==> config.mk <==
export PLATFORM = ihp-sg13g2
export DESIGN_NAME = oam_dma
export DESIGN_NICKNAME = d
export VERILOG_FILES = /design/src/rtl/oam_dma.sv
export SDC_FILE = /design/constraint.sdc
export NUM_CORES = 1
export LEC_CHECK = 0
export BUFFER_PORTS_ARGS = -buffer_cell sg13g2_buf_2
export CAP_MARGIN = 20
export CORE_MARGIN = 20
export CORE_UTILIZATION = 55
export DETAILED_ROUTE_END_ITERATION = 6
export PLACE_DENSITY = 0.95
export SETUP_SLACK_MARGIN = 0.02
export SYNTH_ARGS = -nofsm -noshare
export SYNTH_HDL_FRONTEND = slang
export SYNTH_SLANG_ARGS = --single-unit
export TNS_END_PERCENT = 100
==> constraint.sdc <==
create_clock -name clk -period 2 [get_ports clk]
set_input_delay 0.2 -clock clk [delete_from_list [all_inputs] [get_ports clk]]
set_output_delay 0.2 -clock clk [all_outputs]
set_load 0.02 [all_outputs]
==> src/rtl/oam_dma.sv <==
// ---------------------------------------------------------------------------
// oam_dma
//   Sprite-memory DMA engine. A write to the DMA page register halts the CPU
//   and copies 256 bytes from CPU page P ({P,00}..{P,FF}) into the PPU OAMDATA
//   register, one read cycle followed by one write cycle per byte.
//
//   Optional build macro: OAM_DMA_ALIGN_EN
//     defined   : when the HALT cycle falls on odd parity (ph=1), one idle ALIGN
//                 cycle is inserted before the first read (busy 514 cycles).
//     undefined : HALT always proceeds straight to READ (busy 513 cycles).
// ---------------------------------------------------------------------------
module oam_dma #(
    parameter logic [2:0] OAMDATA_SEL = 3'h4
) (
    input  logic        clk,
    input  logic        rst,
    input  logic        dma_we,
    input  logic [7:0]  cpu_data_i,
    input  logic [7:0]  mem_data_i,
    output logic        cpu_halt,
    output logic [15:0] mem_addr_o,
    output logic        mem_rd,
    output logic        ppu_cs,
    output logic        ppu_rw,
    output logic [2:0]  ppu_sel,
    output logic [7:0]  ppu_data_o,
    output logic        busy,
    output logic        done
);

`ifdef OAM_DMA_ALIGN_EN
    localparam bit ALIGN_ON = 1'b1;
`else
    localparam bit ALIGN_ON = 1'b0;
`endif

    typedef enum logic [2:0] {
        IDLE  = 3'd0,
        HALT  = 3'd1,
        ALIGN = 3'd2,
        READ  = 3'd3,
        WRITE = 3'd4
    } state_t;

    state_t      state;
    state_t      state_nxt;

    logic        ph;       // free-running cycle parity
    logic [7:0]  page;     // latched source page P
    logic [7:0]  idx;      // byte index within the page
    logic [7:0]  data_q;   // last byte written to OAMDATA, held between writes
    logic [2:0]  sel_q;    // last register select, held between writes
    logic        done_q;

    logic        last_byte;
    assign last_byte = (idx == 8'hFF);

    // Parity bit toggles on every clock regardless of state.
    always_ff @(posedge clk or posedge rst) begin
        if (rst) begin
            ph <= 1'b0;
        end else begin
            ph <= ~ph;
        end
    end

    // State register.
    always_ff @(posedge clk or posedge rst) begin
        if (rst) begin
            state <= IDLE;
        end else begin
            state <= state_nxt;
        end
    end

    // Next-state logic; dma_we is only looked at in IDLE, so it is ignored while busy.
    always_comb begin
        state_nxt = state;
        case (state)
            IDLE: begin
                if (dma_we) begin
                    state_nxt = HALT;
                end
            end
            HALT: begin
                state_nxt = (ph && ALIGN_ON) ? ALIGN : READ;
            end
            ALIGN: begin
                state_nxt = READ;
            end
            READ: begin
                state_nxt = WRITE;
            end
            WRITE: begin
                state_nxt = last_byte ? IDLE : READ;
            end
            default: begin
                state_nxt = IDLE;
            end
        endcase
    end

    // Page latch and byte index: captured on start, stepped after each OAMDATA write.
    always_ff @(posedge clk or posedge rst) begin
        if (rst) begin
            page <= '0;
            idx  <= '0;
        end else begin
            if (state == IDLE && dma_we) begin
                page <= cpu_data_i;
                idx  <= '0;
            end else if (state == WRITE && !last_byte) begin
                idx <= idx + 8'd1;
            end
        end
    end

    // Hold registers for the PPU-facing data/select, plus the completion pulse.
    always_ff @(posedge clk or posedge rst) begin
        if (rst) begin
            data_q <= '0;
            sel_q  <= '0;
            done_q <= 1'b0;
        end else begin
            if (state == WRITE) begin
                data_q <= mem_data_i;
                sel_q  <= OAMDATA_SEL;
            end
            done_q <= (state == WRITE) && last_byte;
        end
    end

    // Output decode. During WRITE the read data is forwarded straight to the PPU
    // so it is valid while ppu_cs is high; afterwards the registered copy holds it.
    always_comb begin
        busy       = (state != IDLE);
        cpu_halt   = (state != IDLE);
        mem_rd     = (state == READ);
        mem_addr_o = (state == READ) ? {page, idx} : '0;
        ppu_cs     = (state == WRITE);
        ppu_rw     = (state != WRITE);
        ppu_sel    = (state == WRITE) ? OAMDATA_SEL : sel_q;
        ppu_data_o = (state == WRITE) ? mem_data_i : data_q;
        done       = done_q;
    end

endmodule

==> ihp-sg13g2_excerpts/config.mk <==
# Some lines of ihp-sg13g2/config.mk
# The design's config.mk overrides what is set with ?=.
export DONT_USE_CELLS += \
sg13g2_lgcp_1 \
sg13g2_sighold \
sg13g2_slgcp_1 \
sg13g2_dfrbp_2
export CORE_MARGIN ?= 17.5
export PLACE_DENSITY ?= 0.65
export MIN_ROUTING_LAYER    ?= Metal2
export MAX_ROUTING_LAYER    ?= Metal5
==> ihp-sg13g2_excerpts/tech.lef <==
# Some lines of ihp-sg13g2/lef/sg13g2_tech.lef
LAYER Metal1
  TYPE ROUTING ;
  DIRECTION HORIZONTAL ;
  PITCH 0.42 ;
  WIDTH 0.16 ;
END Metal1
LAYER Metal2
  TYPE ROUTING ;
  DIRECTION VERTICAL ;
  PITCH 0.48 ;
  WIDTH 0.20 ;
END Metal2
LAYER Metal3
  TYPE ROUTING ;
  DIRECTION HORIZONTAL ;
  PITCH 0.42 ;
  WIDTH 0.20 ;
END Metal3
LAYER Metal4
  TYPE ROUTING ;
  DIRECTION VERTICAL ;
  PITCH 0.48 ;
  WIDTH 0.20 ;
END Metal4
LAYER Metal5
  TYPE ROUTING ;
  DIRECTION HORIZONTAL ;
  PITCH 0.42 ;
  WIDTH 0.20 ;
END Metal5
# Some lines of ihp-sg13g2/lef/sg13g2_stdcell.lef
SITE CoreSite
  CLASS CORE ;
  SIZE 0.48 BY 3.78 ;
END CoreSite
==> ihp-sg13g2_excerpts/setRC.tcl <==
# Some lines of ihp-sg13g2/setRC.tcl
# kohm/um and pF/um, for estimates until the routed wires are extracted.
set_layer_rc -layer Metal2 -resistance 2.53519E-03 -capacitance 1.69121E-04
set_layer_rc -layer Metal3 -resistance 1.54329E-03 -capacitance 1.82832E-04
set_layer_rc -layer Metal4 -resistance 6.31424E-04 -capacitance 1.66454E-04
set_layer_rc -layer Metal5 -resistance 6.84051E-04 -capacitance 8.57431E-05
set_wire_rc -signal -resistance 2.07259E-03 -capacitance 1.73072E-04
set_wire_rc -clock -resistance 2.48603E-03 -capacitance 1.44812E-04
==> ihp-sg13g2_excerpts/cells.lib <==
/* Parts of the Liberty data used for synthesis and timing (excerpt, values as in the source). It
   holds, for a selection of cell families, the type with the most instances after synthesis of run
   1. It also covers part of the worst setup path after layout of run 1. Some of that path's arcs
   have their delay table, in full. Further tables are examples, with their first few index points
   only. Everything else is left out. */
/* ihp-sg13g2/lib/sg13g2_stdcell_typ_1p20V_25C.lib */
library (sg13g2_stdcell_typ_1p20V_25C) {
  delay_model : table_lookup;
  capacitive_load_unit (1,pf);
  leakage_power_unit : "1pW";
  time_unit : "1ns";
  voltage_unit : "1V";
  input_threshold_pct_fall : 50;
  input_threshold_pct_rise : 50;
  nom_temperature : 25;
  nom_voltage : 1.2;
  output_threshold_pct_fall : 50;
  output_threshold_pct_rise : 50;
  slew_lower_threshold_pct_fall : 20;
  slew_lower_threshold_pct_rise : 20;
  slew_upper_threshold_pct_fall : 80;
  slew_upper_threshold_pct_rise : 80;
  operating_conditions (sg13g2_stdcell_typ_1p20V_25C) {
    process : 1;
    temperature : 25;
    voltage : 1.2;
  }
  lu_table_template (TIMING_DELAY_7x7ds1) {
    variable_1 : input_net_transition;
    variable_2 : total_output_net_capacitance;
  }
  power_lut_template (passive_POWER_7x1ds1) {
    variable_1 : input_transition_time;
  }
  cell (sg13g2_and2_1) {
    area : 9.072;
    cell_leakage_power : 137.61;
    pin (X) {
      direction : "output";
      function : "(A*B)";
      max_capacitance : 0.3;
    }
    pin (A) {
      direction : "input";
      capacitance : 0.00254256;
    }
    pin (B) {
      direction : "input";
      capacitance : 0.00253612;
    }
  }
  cell (sg13g2_and2_2) {
    area : 10.8864;
    pin (X) {
      direction : "output";
      function : "(A*B)";
      max_capacitance : 0.6;
      timing () {
        related_pin : "B";
        timing_sense : positive_unate;
        timing_type : combinational;
        cell_rise (TIMING_DELAY_7x7ds1) {
          index_1 ("0.0186, 0.0966, 0.174, 0.3294, 0.6408, 1.263, 2.5074");
          index_2 ("0.001, 0.0468, 0.078, 0.1296, 0.216, 0.36, 0.6");
          values ( \
            "0.0863817, 0.164218, 0.208246, 0.280281, 0.400073, 0.599395, 0.931629", \
            "0.119986, 0.198528, 0.24261, 0.314469, 0.434329, 0.633674, 0.965843", \
            "0.144608, 0.224905, 0.269037, 0.341002, 0.460875, 0.660283, 0.993076", \
            "0.181627, 0.265615, 0.309697, 0.381248, 0.500942, 0.700111, 1.03208", \
            "0.235511, 0.327055, 0.370792, 0.442369, 0.561368, 0.760781, 1.09274", \
            "0.307934, 0.414085, 0.460001, 0.531162, 0.650285, 0.849322, 1.18049", \
            "0.403586, 0.532255, 0.582371, 0.656539, 0.775702, 0.97391, 1.30546" \
          );
        }
      }
    }
    pin (A) {
      direction : "input";
      capacitance : 0.00253864;
    }
    pin (B) {
      direction : "input";
      capacitance : 0.00255322;
    }
  }
  cell (sg13g2_dfrbpq_1) {
    area : 48.9888;
    cell_leakage_power : 510.516;
    pin (Q) {
      direction : "output";
      function : "IQ";
      max_capacitance : 0.3;
    }
    pin (CLK) {
      direction : "input";
      capacitance : 0.00276968;
      internal_power () {
        rise_power (passive_POWER_7x1ds1) {
          index_1 ("0.0186, 0.0966");
          values ( \
            "0.0110468, 0.0106605" \
          );
        }
      }
    }
    pin (D) {
      direction : "input";
      capacitance : 0.00141962;
    }
    pin (RESET_B) {
      direction : "input";
      capacitance : 0.00508666;
    }
    ff (IQ,IQN) {
      clear : "RESET_B'";
      clocked_on : "CLK";
      next_state : "D";
    }
  }
  cell (sg13g2_inv_8) {
    area : 18.144;
    pin (Y) {
      direction : "output";
      function : "!(A)";
      max_capacitance : 2.4;
      timing () {
        related_pin : "A";
        timing_sense : negative_unate;
        timing_type : combinational;
        cell_fall (TIMING_DELAY_7x7ds1) {
          index_1 ("0.0186, 0.0966, 0.174, 0.3294, 0.6408, 1.263, 2.5074");
          index_2 ("0.001, 0.1872, 0.312, 0.5184, 0.864, 1.44, 2.4");
          values ( \
            "0.0159371, 0.0723144, 0.107146, 0.164706, 0.26106, 0.421597, 0.689141", \
            "0.0310848, 0.117886, 0.155919, 0.214725, 0.311194, 0.471667, 0.73927", \
            "0.0387197, 0.151832, 0.196554, 0.260868, 0.359994, 0.520693, 0.788143", \
            "0.0482215, 0.202612, 0.260273, 0.338249, 0.449549, 0.617043, 0.885419", \
            "0.0610033, 0.277622, 0.355669, 0.458757, 0.597622, 0.791836, 1.07819", \
            "0.0778976, 0.381385, 0.493128, 0.634615, 0.822966, 1.07065, 1.41234", \
            "0.0993741, 0.516814, 0.678424, 0.88408, 1.14375, 1.48657, 1.93235" \
          );
        }
      }
    }
    pin (A) {
      direction : "input";
      capacitance : 0.0224507;
    }
  }
  cell (sg13g2_mux2_1) {
    area : 18.144;
    cell_leakage_power : 246.339;
    pin (X) {
      direction : "output";
      function : "(!S*A0)+(S*A1)";
      max_capacitance : 0.3;
    }
    pin (A0) {
      direction : "input";
      capacitance : 0.00278055;
    }
    pin (A1) {
      direction : "input";
      capacitance : 0.00288461;
    }
    pin (S) {
      direction : "input";
      capacitance : 0.00505031;
    }
  }
  cell (sg13g2_nand3_1) {
    area : 9.072;
    cell_leakage_power : 87.1848;
    pin (Y) {
      direction : "output";
      function : "!(A*B*C)";
      max_capacitance : 0.3;
    }
    pin (A) {
      direction : "input";
      capacitance : 0.00287977;
    }
    pin (B) {
      direction : "input";
      capacitance : 0.00300949;
    }
    pin (C) {
      direction : "input";
      capacitance : 0.00297917;
    }
  }
}
* Use of the excerpt's cells after synthesis of run 1
** Instances and area
- dfrbpq_1 :: count 31, area 1518.7 um^2
- and2_1 :: count 21, area 190.5 um^2
- mux2_1 :: count 16, area 290.3 um^2
- nand3_1 :: count 9, area 81.6 um^2
- inv_8 :: count 1, area 18.1 um^2
- and2_2 :: count 1, area 10.9 um^2
- types not in the excerpt (22) :: count 51, area 557.0 um^2
- total :: count 130, area 2667.1 um^2

* Cell delays on the worst setup path of the routed design of run 1
With extracted wires. A load is pins plus wire; the timer also models wire resistance, so a delay can differ from the table's value at that load.
** Launch
- Path type :: register to output
- Launch clock arrival :: 0.2174 ns
** Arcs
- dfrbpq_1 :: timing arc CLK->Q, edges rise->fall, wire delay to the input 0.0000 ns, slew at the input 0.0488 ns, fanout 7, load capacitance 0.0321 pF, arc delay 0.2428 ns, arrival at the output 0.4602 ns
- nor2_2 :: timing arc A->Y, edges fall->rise, wire delay to the input 0.0001 ns, slew at the input 0.1039 ns, fanout 4, load capacitance 0.0184 pF, arc delay 0.1222 ns, arrival at the output 0.5825 ns
- and2_2 :: timing arc B->X, edges rise->rise, wire delay to the input 0.0002 ns, slew at the input 0.1026 ns, fanout 7, load capacitance 0.0533 pF, arc delay 0.2093 ns, arrival at the output 0.7920 ns
- inv_8 :: timing arc A->Y, edges rise->fall, wire delay to the input 0.0010 ns, slew at the input 0.1199 ns, fanout 8, load capacitance 0.0396 pF, arc delay 0.0529 ns, arrival at the output 0.8459 ns
- buf_1 :: timing arc A->X, edges fall->fall, wire delay to the input 0.0003 ns, slew at the input 0.0363 ns, fanout 7, load capacitance 0.0422 pF, arc delay 0.1574 ns, arrival at the output 1.0035 ns
- mux2_1 :: timing arc S->X, edges fall->rise, wire delay to the input 0.0004 ns, slew at the input 0.1352 ns, fanout 2, load capacitance 0.0108 pF, arc delay 0.1896 ns, arrival at the output 1.1936 ns
- buf_2 :: timing arc A->X, edges rise->rise, wire delay to the input 0.0001 ns, slew at the input 0.0595 ns, fanout 1, load capacitance 0.0232 pF, arc delay 0.1098 ns, arrival at the output 1.3034 ns
** End of the path
- Data arrival time :: 1.3038 ns
- Data required time :: 1.8000 ns
- Path slack :: 0.4962 ns

==> results of run 1 <==
## critical path, cell delays in order, from the launching register on
cell	delay (ns)
dfrbpq_1	0.24
nor2_2	0.12
and2_2	0.21
inv_8	0.05
buf_1	0.16
mux2_1	0.19
buf_2	0.11
## worst paths after layout
| check | from | endpoint | slack [ns] | cells after the start |
|---|---|---|---|---|
| setup / recovery | state[0]$_DFFE_PP0P_ | ppu_data_o[5] | 0.50 | 6 |
| hold / removal | dma_we | idx[3]$_DFFE_PP0P_ | 0.16 | 2 |
| setup reg to reg | state[0]$_DFFE_PP0P_ | idx[6]$_DFFE_PP0P_ | 0.87 | 6 |
| hold reg to reg | sel_q[1]$_DFF_PP0_ | sel_q[1]$_DFF_PP0_ | 0.28 | 1 |
| max in group asynchronous | rst | state[0]$_DFFE_PP0P_ | 1.23 | 4 |
| min in group asynchronous | rst | data_q[2]$_DFF_PP0_ | 0.28 | 2 |
## where the power goes
group	total, W	switching, W	internal (W)
registers	0.00126	0.000111	0.00115
logic	0.000665	0.000354	0.000310
clock network	0.000227	0.000137	0.0000898
## cell type report
cell class | count | share of cell area, %
sequential | 31 | 48.24
multi-input combinational | 86 | 31.01
timing repair buffer | 59 | 16.54
clock buffer | 9 | 2.594
inverter | 6 | 1.441
clock inverter | 1 | 0.1729
## routing by layer
metal | vias up | GRT usage (%) | routed length [um]
Metal3 | 35 | 9.493 | 2378
Metal2 | 542 | 16.67 | 2811
Metal5 | - | 0 | 0
Metal4 | 0 | 0 | 163
Metal1 | 595 | - | -
## registers in the layout, summed over array words and instances, names as in the netlist
signal	cells
sel_q	3
idx	8
done	1
state	3
data_q	8
page	8
## through the flow
step | instances | worst slack [ns] | power, W | util [%]
6_report | 192 | 0.4962 | 0.002150 | 70.87
5_1_grt | 192 | 0.3857 | 0.002248 | 70.87
4_1_cts | 192 | 0.4964 | 0.002160 | 70.87
3_5_place_dp | 182 | 0.7570 | 0.001934 | 68.91
3_3_place_gp | 182 | 0.8100 | 0.001895 | 68.91
2_1_floorplan | 130 | 0.9974 | 0.001722 | -
## cells by family after synthesis
logic type	after synthesis
AO/OA/AOI/OAI	10
multiplexers	17
buffers and inverters	13
flip-flops	31
AND/OR/NAND/NOR	59
## cells in the final DEF, fill, tap and decap left out, drive strengths merged
master | synthesis | final
and3 | 3 | 3
nor2 | 6 | 6
nand3 | 9 | 9
nand3b | 3 | 3
mux2 | 17 | 17
a22oi | 1 | 1
nand2 | 5 | 5
nand4 | 3 | 3
and4 | 1 | 1
a21oi | 6 | 6
buf | 7 | 68
or3 | 1 | 1
o21ai | 2 | 2
inv | 6 | 7
a221oi | 1 | 1
nor3 | 4 | 4
dfrbpq | 31 | 31
nand2b | 2 | 2
and2 | 22 | 22
==> impl_metrics.csv, run 1 <==
group,metric,value,unit
synthesis,yosys.area.top_type,"dfrbpq_1",
worst_setup_path,worstPathMaxFanout,8,
die,fp.dieW,109.6,um
sta,final_max_slew_viol_count,0,
clock_tree,htree_levels,3,
sta,min_period_over_period,75.19,%
sta,finalSetupTns,0,ns
global_routing,grt_max_degree,9,
synthesis,ys_types,28,
drt,ant_nets,0,
synthesis,synth_top_flop_cell,"dfrbpq_1",
worst_setup_path,crit_type,"reg -> out",
layout,multi_input_area,976.1,sq um
sta,fanout_violations,0,
global_routing,grt-ovfl-total,0,
layout,area_delta_synth_final,18.03,%
synthesis,syn_inst,130,
die,die_area,0.01202,sq mm
die,die_h,109.6,um
global_routing,grt_use_total,6.310,%
sta,period_minus_slack,1.504,ns
clock_tree,cts_setup_buffers,0,
synthesis,yosys.area.top_type_share,56.94,%
status,status,"finished, final reports clean",
drt,first_pass_iters,4,
place,globalplace.congestion,0.5463,
synthesis,syn_area,0.002667,sq mm
die,io_pins,52,
sta,whs,0.1605,ns
die,initial_core_util,60.05,%
drt,drc,0,
pwr,max-vdd-ir-drop,4933,uV
layout,final_nets,212,
layout,num-fill-cells,195,
drt,wl_per_cell,27.88,um
global_routing,grt_first_pass_wirelength,8.244,mm
drt,first_iter_violations,77,
die,coreArea,0.004442,sq mm
place,port-buffer-count,51,
sta,worstMarginPinSlew,0.2308,ns
worst_setup_path,cp-start-kind,"flop",
clock_tree,clock_latency,0.22,ns
synthesis,ys_seq_area_share,56.94,%
layout,antenna_cells,0,
place,dp.final_hpwl,4.222,mm
clock_tree,cts_tree,"built",
sta,max_freq,665.0,MHz
synthesis,synth_common_cells,"dfrbpq_1 (31), and2_1 (21), mux2_1 (16)",
synthesis,yosys.area_share.simple,21.29,%
synthesis,yosysMostFrequentCell,"dfrbpq_1",
drt,wl,5.353,mm
layout,regArea,0.001519,sq mm
pwr,powerDensity,683.1,mW/mm^2
clock_tree,cts_buffer_depth,2,
sta,relSlewSlack,90.80,%
clock_tree,numCtsBuffers,9,
layout,final_layout_size_suffix_gt1_share,34.38,%
synthesis,ys_warn_count,1,
worst_setup_path,critical_path_arrival,1.30,ns
worst_setup_path,required,1.80,ns
clock_tree,cts_root_buf,"buf_2",
global_routing,first_global_vias,1170,
place,placed_area,0.003061,sq mm
sta,final-hold-violation-count,0,
synthesis,muxShareOfSynthArea,11.63,%
die,tapCellCount,0,
drt,via_count,1172,
die,rows,17,
global_routing,grt_antenna_before_repair,0,
clock_tree,cts_resized,0,
sta,clock_skew,0.005650,ns
synthesis,synth_xor_area_share,0,%
layout,final_area,0.003148,sq mm
drt,vias_per_cell,6.104,
synthesis,synth_comb_area_leader,"simple AND/OR/NAND/NOR gates",
synthesis,synth_nets,149,
synthesis,synth-compound-area-share,3.672,%
clock_tree,clkTransAtPathRegs,0.05,ns
synthesis,ys_ff_latch,31,
worst_setup_path,cp-end-kind,"output pin",
clock_tree,hold_buffers,0,
pwr,cellLeakagePower,103.9,nW
sta,finalSetupViolations,0,
worst_hold_path,hp-class,"in -> reg",
clock_tree,clock_sinks,31,
flow_run,cap_violations,0,
synthesis,synth_area_leaders,"dfrbpq_1 (57%), mux2_1 (11%), and2_1 (7.1%)",
synthesis,syn_area_per_cell,20.52,sq um
sta,rsz0062_at_grt,"false",
No activity file was read; power rests on OpenSTA's default activity.
==> run 2, diff against run 1 <==
--- a/config.mk
+++ b/config.mk
@@ -8,9 +8,9 @@
 export BUFFER_PORTS_ARGS = -buffer_cell sg13g2_buf_2
 export CAP_MARGIN = 20
 export CORE_MARGIN = 20
-export CORE_UTILIZATION = 55
+export CORE_UTILIZATION = 46
 export DETAILED_ROUTE_END_ITERATION = 6
-export PLACE_DENSITY = 0.95
+export PLACE_DENSITY = 0.86
 export SETUP_SLACK_MARGIN = 0.02
 export SYNTH_ARGS = -nofsm -noshare
 export SYNTH_HDL_FRONTEND = slang
==> constraint.sdc (replaced) <==
create_clock -name clk -period 1.2 [get_ports clk]
set_input_delay 0.12 -clock clk [delete_from_list [all_inputs] [get_ports clk]]
set_output_delay 0.12 -clock clk [all_outputs]
set_load 0.02 [all_outputs]
==> run 2 against run 1 <==
Cell count rose by 9.4%. Worst hold slack got worse by 0.074 ns. Combinational power up 120%. Sequential power is 67% higher. Count of clock-buffer cells in the layout stayed put. Sequential cell count did not move. Die area increased by 12%. Routed wire length increased by 7.8%. Sequential share of layout area is 4.4 points lower. Utilization is 7.0 points lower.
==> impl_metrics.csv, run 2 (synthesis results as in run 1) <==
group,metric,value,unit
status,status,"finished, final reports clean",
sta,rsz0062_at_grt,"true",
clock_tree,cts_tree,"built",
global_routing,grt_antenna_before_repair,0,
die,die_area,0.01349,sq mm
global_routing,grt_max_degree,9,
worst_setup_path,cp-end-kind,"output pin",
place,placed_area,0.003077,sq mm
sta,period_minus_slack,1.154,ns
layout,final_nets,230,
sta,max_freq,866.4,MHz
worst_setup_path,critPathTopFamily,"buffers and inverters",
drt,ant_nets,0,
global_routing,grt_first_pass_wirelength,8.359,mm
clock_tree,clkTransAtPathRegs,0.04,ns
global_routing,first_global_vias,1188,
drt,via_count,1196,
layout,final_common_cell,"buf_2",
clock_tree,htree_levels,3,
sta,final_max_slew_viol_count,0,
global_routing,grt_use_total,5.798,%
die,io_pins,52,
layout,antenna_cells,0,
drt,drc,0,
pwr,powerDensity,1170,mW/mm^2
place,globalplace.congestion,0.6020,
sta,min_period_over_period,96.18,%
worst_setup_path,required,1.08,ns
drt,wl,5.768,mm
die,fp.dieW,116.1,um
clock_tree,clock_sinks,31,
die,coreArea,0.005447,sq mm
layout,utilization,63.86,%
worst_setup_path,worstPathMaxFanout,8,
layout,mostFrequentLayoutCells,"buf_2 (47), dfrbpq_1 (28), and2_1 (21), buf_1 (21), mux2_1 (16)",
place,port-buffer-count,51,
flow_run,cap_violations,0,
sta,postLayoutSetupSlackWorst,0.04580,ns
sta,relSlewSlack,90.82,%
place,post-place-ws,0.08492,ns
die,die_h,116.1,um
sta,clock_skew,0.005529,ns
place,dp.final_hpwl,4.390,mm
layout,num-fill-cells,263,
die,tapCellCount,0,
sta,whs,0.08635,ns
pwr,cellLeakagePower,150.4,nW
worst_setup_path,cp-start-kind,"flop",
clock_tree,cts_root_buf,"buf_4",
sta,worstMarginPinSlew,0.2303,ns
die,initial_core_util,48.97,%
sta,final-hold-violation-count,0,
worst_setup_path,crit_type,"reg -> out",
layout,final_area,0.003478,sq mm
clock_tree,numCtsBuffers,9,
die,rows,19,
worst_setup_path,critical_path_arrival,1.03,ns
global_routing,grt-ovfl-total,0,
sta,finalSetupViolations,0,
sta,fanout_violations,0,
worst_hold_path,hp-class,"in -> reg",
worst_setup_path,critPathMaxStageDelay,0.22,ns
drt,vias_per_cell,5.695,
drt,wl_per_cell,27.47,um
clock_tree,clock_latency,0.22,ns
pwr,max-vdd-ir-drop,6199,uV
drt,first_pass_iters,4,
clock_tree,cts_buffer_depth,2,
worst_setup_path,cp.buffers_inverters,3,
layout,final_layout_size_suffix_gt1_share,36.19,%
worst_setup_path,crit_slowest_cell,"dfrbpq_2",
worst_setup_path,cp_cell_sequence,"nor2_2 > and2_2 > inv_8 > buf_16 > mux2_1 > buf_8",
layout,top_regs,"data_q x8, idx x8, page x8",
layout,area_delta_synth_final,30.41,%
clock_tree,hold_buffers,0,
drt,first_iter_violations,75,
[run 2: changes by cell type in the layout (fill, tap and decap cells not counted)]
cell and delta:
buf_1 +13, buf_2 -13, buf_4 +11, buf_8 +6
dfrbpq_1 -3, dfrbpq_2 +3, and3_1 -1, and3_2 +1
buf_16 +1, inv_1 -1, inv_2 +1
[run 2: repair_timing]
item | in CTS | in global routing
setup buffers | 2 | 14
pin swaps | 3 | 2
endpoints found under the setup margin | 26 | 21
gates resized for setup | 9 | 10
[run 2: through the flow]
step                power [W]  setup TNS, ns  std cells
detailed placement   0.003229              0        184
global placement     0.003164              0        184
CTS                  0.003791              0        196
floorplan            0.002870              0        130
finish               0.004071              0        210
global route         0.004257        -0.2272        210
[run 2: final timing paths]
kind                                 startpoint                   to  slack (ns)  cells after the start
max in group asynchronous                   rst  data_q[7]$_DFF_PP0_        0.66                      3
min                                      dma_we   idx[3]$_DFFE_PP0P_        0.09                      2
min reg2reg                  sel_q[1]$_DFF_PP0_   sel_q[1]$_DFF_PP0_        0.27                      1
max                        state[0]$_DFFE_PP0P_        ppu_data_o[3]        0.05                      6
max reg2reg                state[0]$_DFFE_PP0P_   idx[0]$_DFFE_PP0P_        0.18                      6
min in group asynchronous                   rst  data_q[6]$_DFF_PP0_        0.24                      2
[run 2: metal layers]
metal   vias up  global-route usage [%]  routed length (um)
Metal1      630                       -                   -
Metal2      526                   15.17                3228
Metal3       40                   8.828                2354
Metal4        0                       0                 184
Metal5        -                       0                   0
[run 2: worst reg2reg max path, delay by kind of cell, from the launching register on]
kind,cells,stage delay [ns]
buf+inv,2,0.25
flops,1,0.22
simple gates,2,0.22
compound gates,1,0.07
mux,1,0.15
[run 2: final cells by class]
| type | count | area [sq um] | area share [%] |
|---|---|---|---|
| Sequential cell | 31 | 1524 | 43.82 |
| Multi-Input combinational cell | 86 | 976.1 | 28.06 |
| Timing Repair Buffer | 77 | 794.7 | 22.85 |
| Clock buffer | 9 | 130.6 | 3.756 |
| Inverter | 6 | 47.17 | 1.356 |
| Clock inverter | 1 | 5.443 | 0.1565 |
[run 2: power breakdown]
part	switching [W]	total [W]	internal [W]
combinational	0.000663	0.00146	0.000793
clock	0.000231	0.000507	0.000276
sequential	0.000178	0.00211	0.00193
total	0.00107	0.00407	0.00300
==> run 3, diff against run 2 <==
--- a/config.mk
+++ b/config.mk
@@ -8,9 +8,9 @@
 export BUFFER_PORTS_ARGS = -buffer_cell sg13g2_buf_2
 export CAP_MARGIN = 20
 export CORE_MARGIN = 20
-export CORE_UTILIZATION = 46
+export CORE_UTILIZATION = 29
 export DETAILED_ROUTE_END_ITERATION = 6
-export PLACE_DENSITY = 0.86
+export PLACE_DENSITY = 0.61
 export SETUP_SLACK_MARGIN = 0.02
 export SYNTH_ARGS = -nofsm -noshare
 export SYNTH_HDL_FRONTEND = slang
==> run 3 against run 2 <==
Count of clock-buffer cells in the layout stayed put. Clock power is 2% higher. Setup slack better by 0.027 ns. First-iteration DRC count is 57% lower. Via count is 4.6% lower. Clock skew is 0.0026 ns lower. Sequential cell count stayed put. Maximum frequency is 2.4% higher. Critical path type unchanged. Largest cell class unchanged.
==> impl_metrics.csv, run 3 (synthesis results as in run 1) <==
group,metric,value,unit
global_routing,grt-ovfl-total,0,
layout,antenna_cells,0,
clock_tree,hold_buffers,0,
clock_tree,cts_tree,"built",
layout,final_area,0.003438,sq mm
layout,area_delta_synth_final,28.91,%
die,die_area,0.01847,sq mm
die,die_h,135.9,um
place,dp.final_hpwl,4.016,mm
clock_tree,cts_root_buf,"buf_4",
pwr,cellLeakagePower,348.7,nW
sta,fanout_violations,0,
layout,final_common_cell,"buf_2",
clock_tree,clkTransAtPathRegs,0.04,ns
global_routing,first_global_vias,1213,
clock_tree,clock_sinks,31,
sta,period_minus_slack,1.127,ns
sta,final_max_slew_viol_count,0,
clock_tree,numCtsBuffers,9,
sta,min_period_over_period,93.95,%
sta,relSlewSlack,90.75,%
global_routing,grt_use_total,4.065,%
drt,wl_metal2,2.392,mm
worst_setup_path,critical_path_arrival,1.01,ns
worst_setup_path,cp-start-kind,"flop",
layout,top_regs,"data_q x8, idx x8, page x8",
drt,via_count,1141,
drt,first_iter_violations,32,
drt,drc,0,
clock_tree,clock_latency,0.22,ns
status,status,"finished, final reports clean",
sta,final-hold-violation-count,0,
sta,clock_skew,0.002895,ns
flow_run,cap_violations,0,
clock_tree,cts_buffer_depth,2,
drt,ant_nets,0,
die,rows,24,
worst_setup_path,required,1.08,ns
place,globalplace.congestion,0.5021,
die,initial_core_util,30.78,%
worst_setup_path,worstPathMaxFanout,6,
drt,wl_metal3,2.892,mm
clock_tree,htree_levels,3,
drt,metal4WireLength,13,um
place,port-buffer-count,51,
global_routing,grt_first_pass_wirelength,7.848,mm
pwr,powerDensity,1164,mW/mm^2
die,io_pins,52,
layout,mostFrequentLayoutCells,"buf_2 (50), dfrbpq_1 (28), and2_1 (20)",
worst_setup_path,crit_type,"reg -> out",
sta,finalSetupTns,0,ns
place,placed_area,0.003094,sq mm
drt,first_pass_iters,4,
sta,finalSetupViolations,0,
drt,wl,5.298,mm
die,tapCellCount,0,
sta,rsz0062_at_grt,"true",
global_routing,grt_max_degree,9,
sta,worstMarginPinSlew,0.2320,ns
layout,final_nets,229,
die,fp.dieW,135.9,um
layout,final_layout_size_suffix_gt1_share,37.32,%
global_routing,grt_antenna_before_repair,0,
drt,vias_per_cell,5.459,
sta,max_freq,887.0,MHz
worst_setup_path,cp-end-kind,"output pin",
die,coreArea,0.008666,sq mm
drt,wl_per_cell,25.35,um
pwr,max-vdd-ir-drop,7021,uV
worst_hold_path,hp-class,"in -> reg",
run 3: changes by cell type in the layout (fill, tap and decap cells not counted):
cell,previous run,this run
and2_1,21,20
and2_2,1,2
buf_1,21,18
buf_16,1,0
buf_2,47,50
inv_1,5,6
inv_2,1,0
run 3: path summary, 6_finish.rpt:
check / start / end / slack (ns) / cells past startpoint
setup / recovery: state[0]$_DFFE_PP0P_ / ppu_data_o[0] / 0.07 / 6
hold / removal: dma_we / idx[3]$_DFFE_PP0P_ / 0.07 / 2
setup reg to reg: state[1]$_DFFE_PP0P_ / idx[5]$_DFFE_PP0P_ / 0.13 / 6
hold reg to reg: sel_q[0]$_DFF_PP0_ / sel_q[0]$_DFF_PP0_ / 0.27 / 1
max in group asynchronous: rst / idx[6]$_DFFE_PP0P_ / 0.66 / 3
min in group asynchronous: rst / data_q[0]$_DFF_PP0_ / 0.24 / 2
run 3: layer usage:
metal / up-vias / part of all wire, % / track usage [%]
Metal3: 6 / 55 / 7.836
Metal4: 0 / 0.25 / 0
Metal1: 630 / - / -
Metal2: 505 / 45 / 8.435
Metal5: - / 0 / 0
run 3: area by class of cell:
cell class | count | area (sq um)
Inverter | 6 | 45.36
Clock inverter | 1 | 5.443
Clock buffer | 9 | 130.6
Timing Repair Buffer | 76 | 754.8
Multi-Input combinational cell | 86 | 978.0
Sequential cell | 31 | 1524
Fill cell | 540 | 5227
run 3: power breakdown:
part | switching (W) | internal [W]
clock | 0.000241 | 0.000276
combinational | 0.000670 | 0.000758
sequential | 0.000130 | 0.00193
run 3: worst max-delay path, cell delays in order, from the launching register on:
cell	delay (ns)
dfrbpq_2	0.19
nor2_2	0.06
and2_2	0.15
inv_8	0.04
buf_4	0.09
mux2_1	0.17
buf_8	0.09
run 3: through the flow:
step	util, %	std cells	hold WS [ns]	total power, W	setup slack (ns)
after floorplan	-	130	0.2016	0.002870	0.2558
after global placement	35.70	186	0.2625	0.003216	0.1149
after detailed placement	35.70	186	0.2648	0.003221	0.07878
after CTS	38.99	208	0.06976	0.003945	0.04468
after global routing	39.68	209	0.05643	0.004218	0.01170
final	39.68	209	0.07382	0.004004	0.07260
run 3: repair_timing:
item                       in CTS  in global routing
cloned                          0                  0
pin swaps                       2                  1
setup endpoints to repair      24                 22
setup buffers                  12                  1
gates resized for setup        11                  7
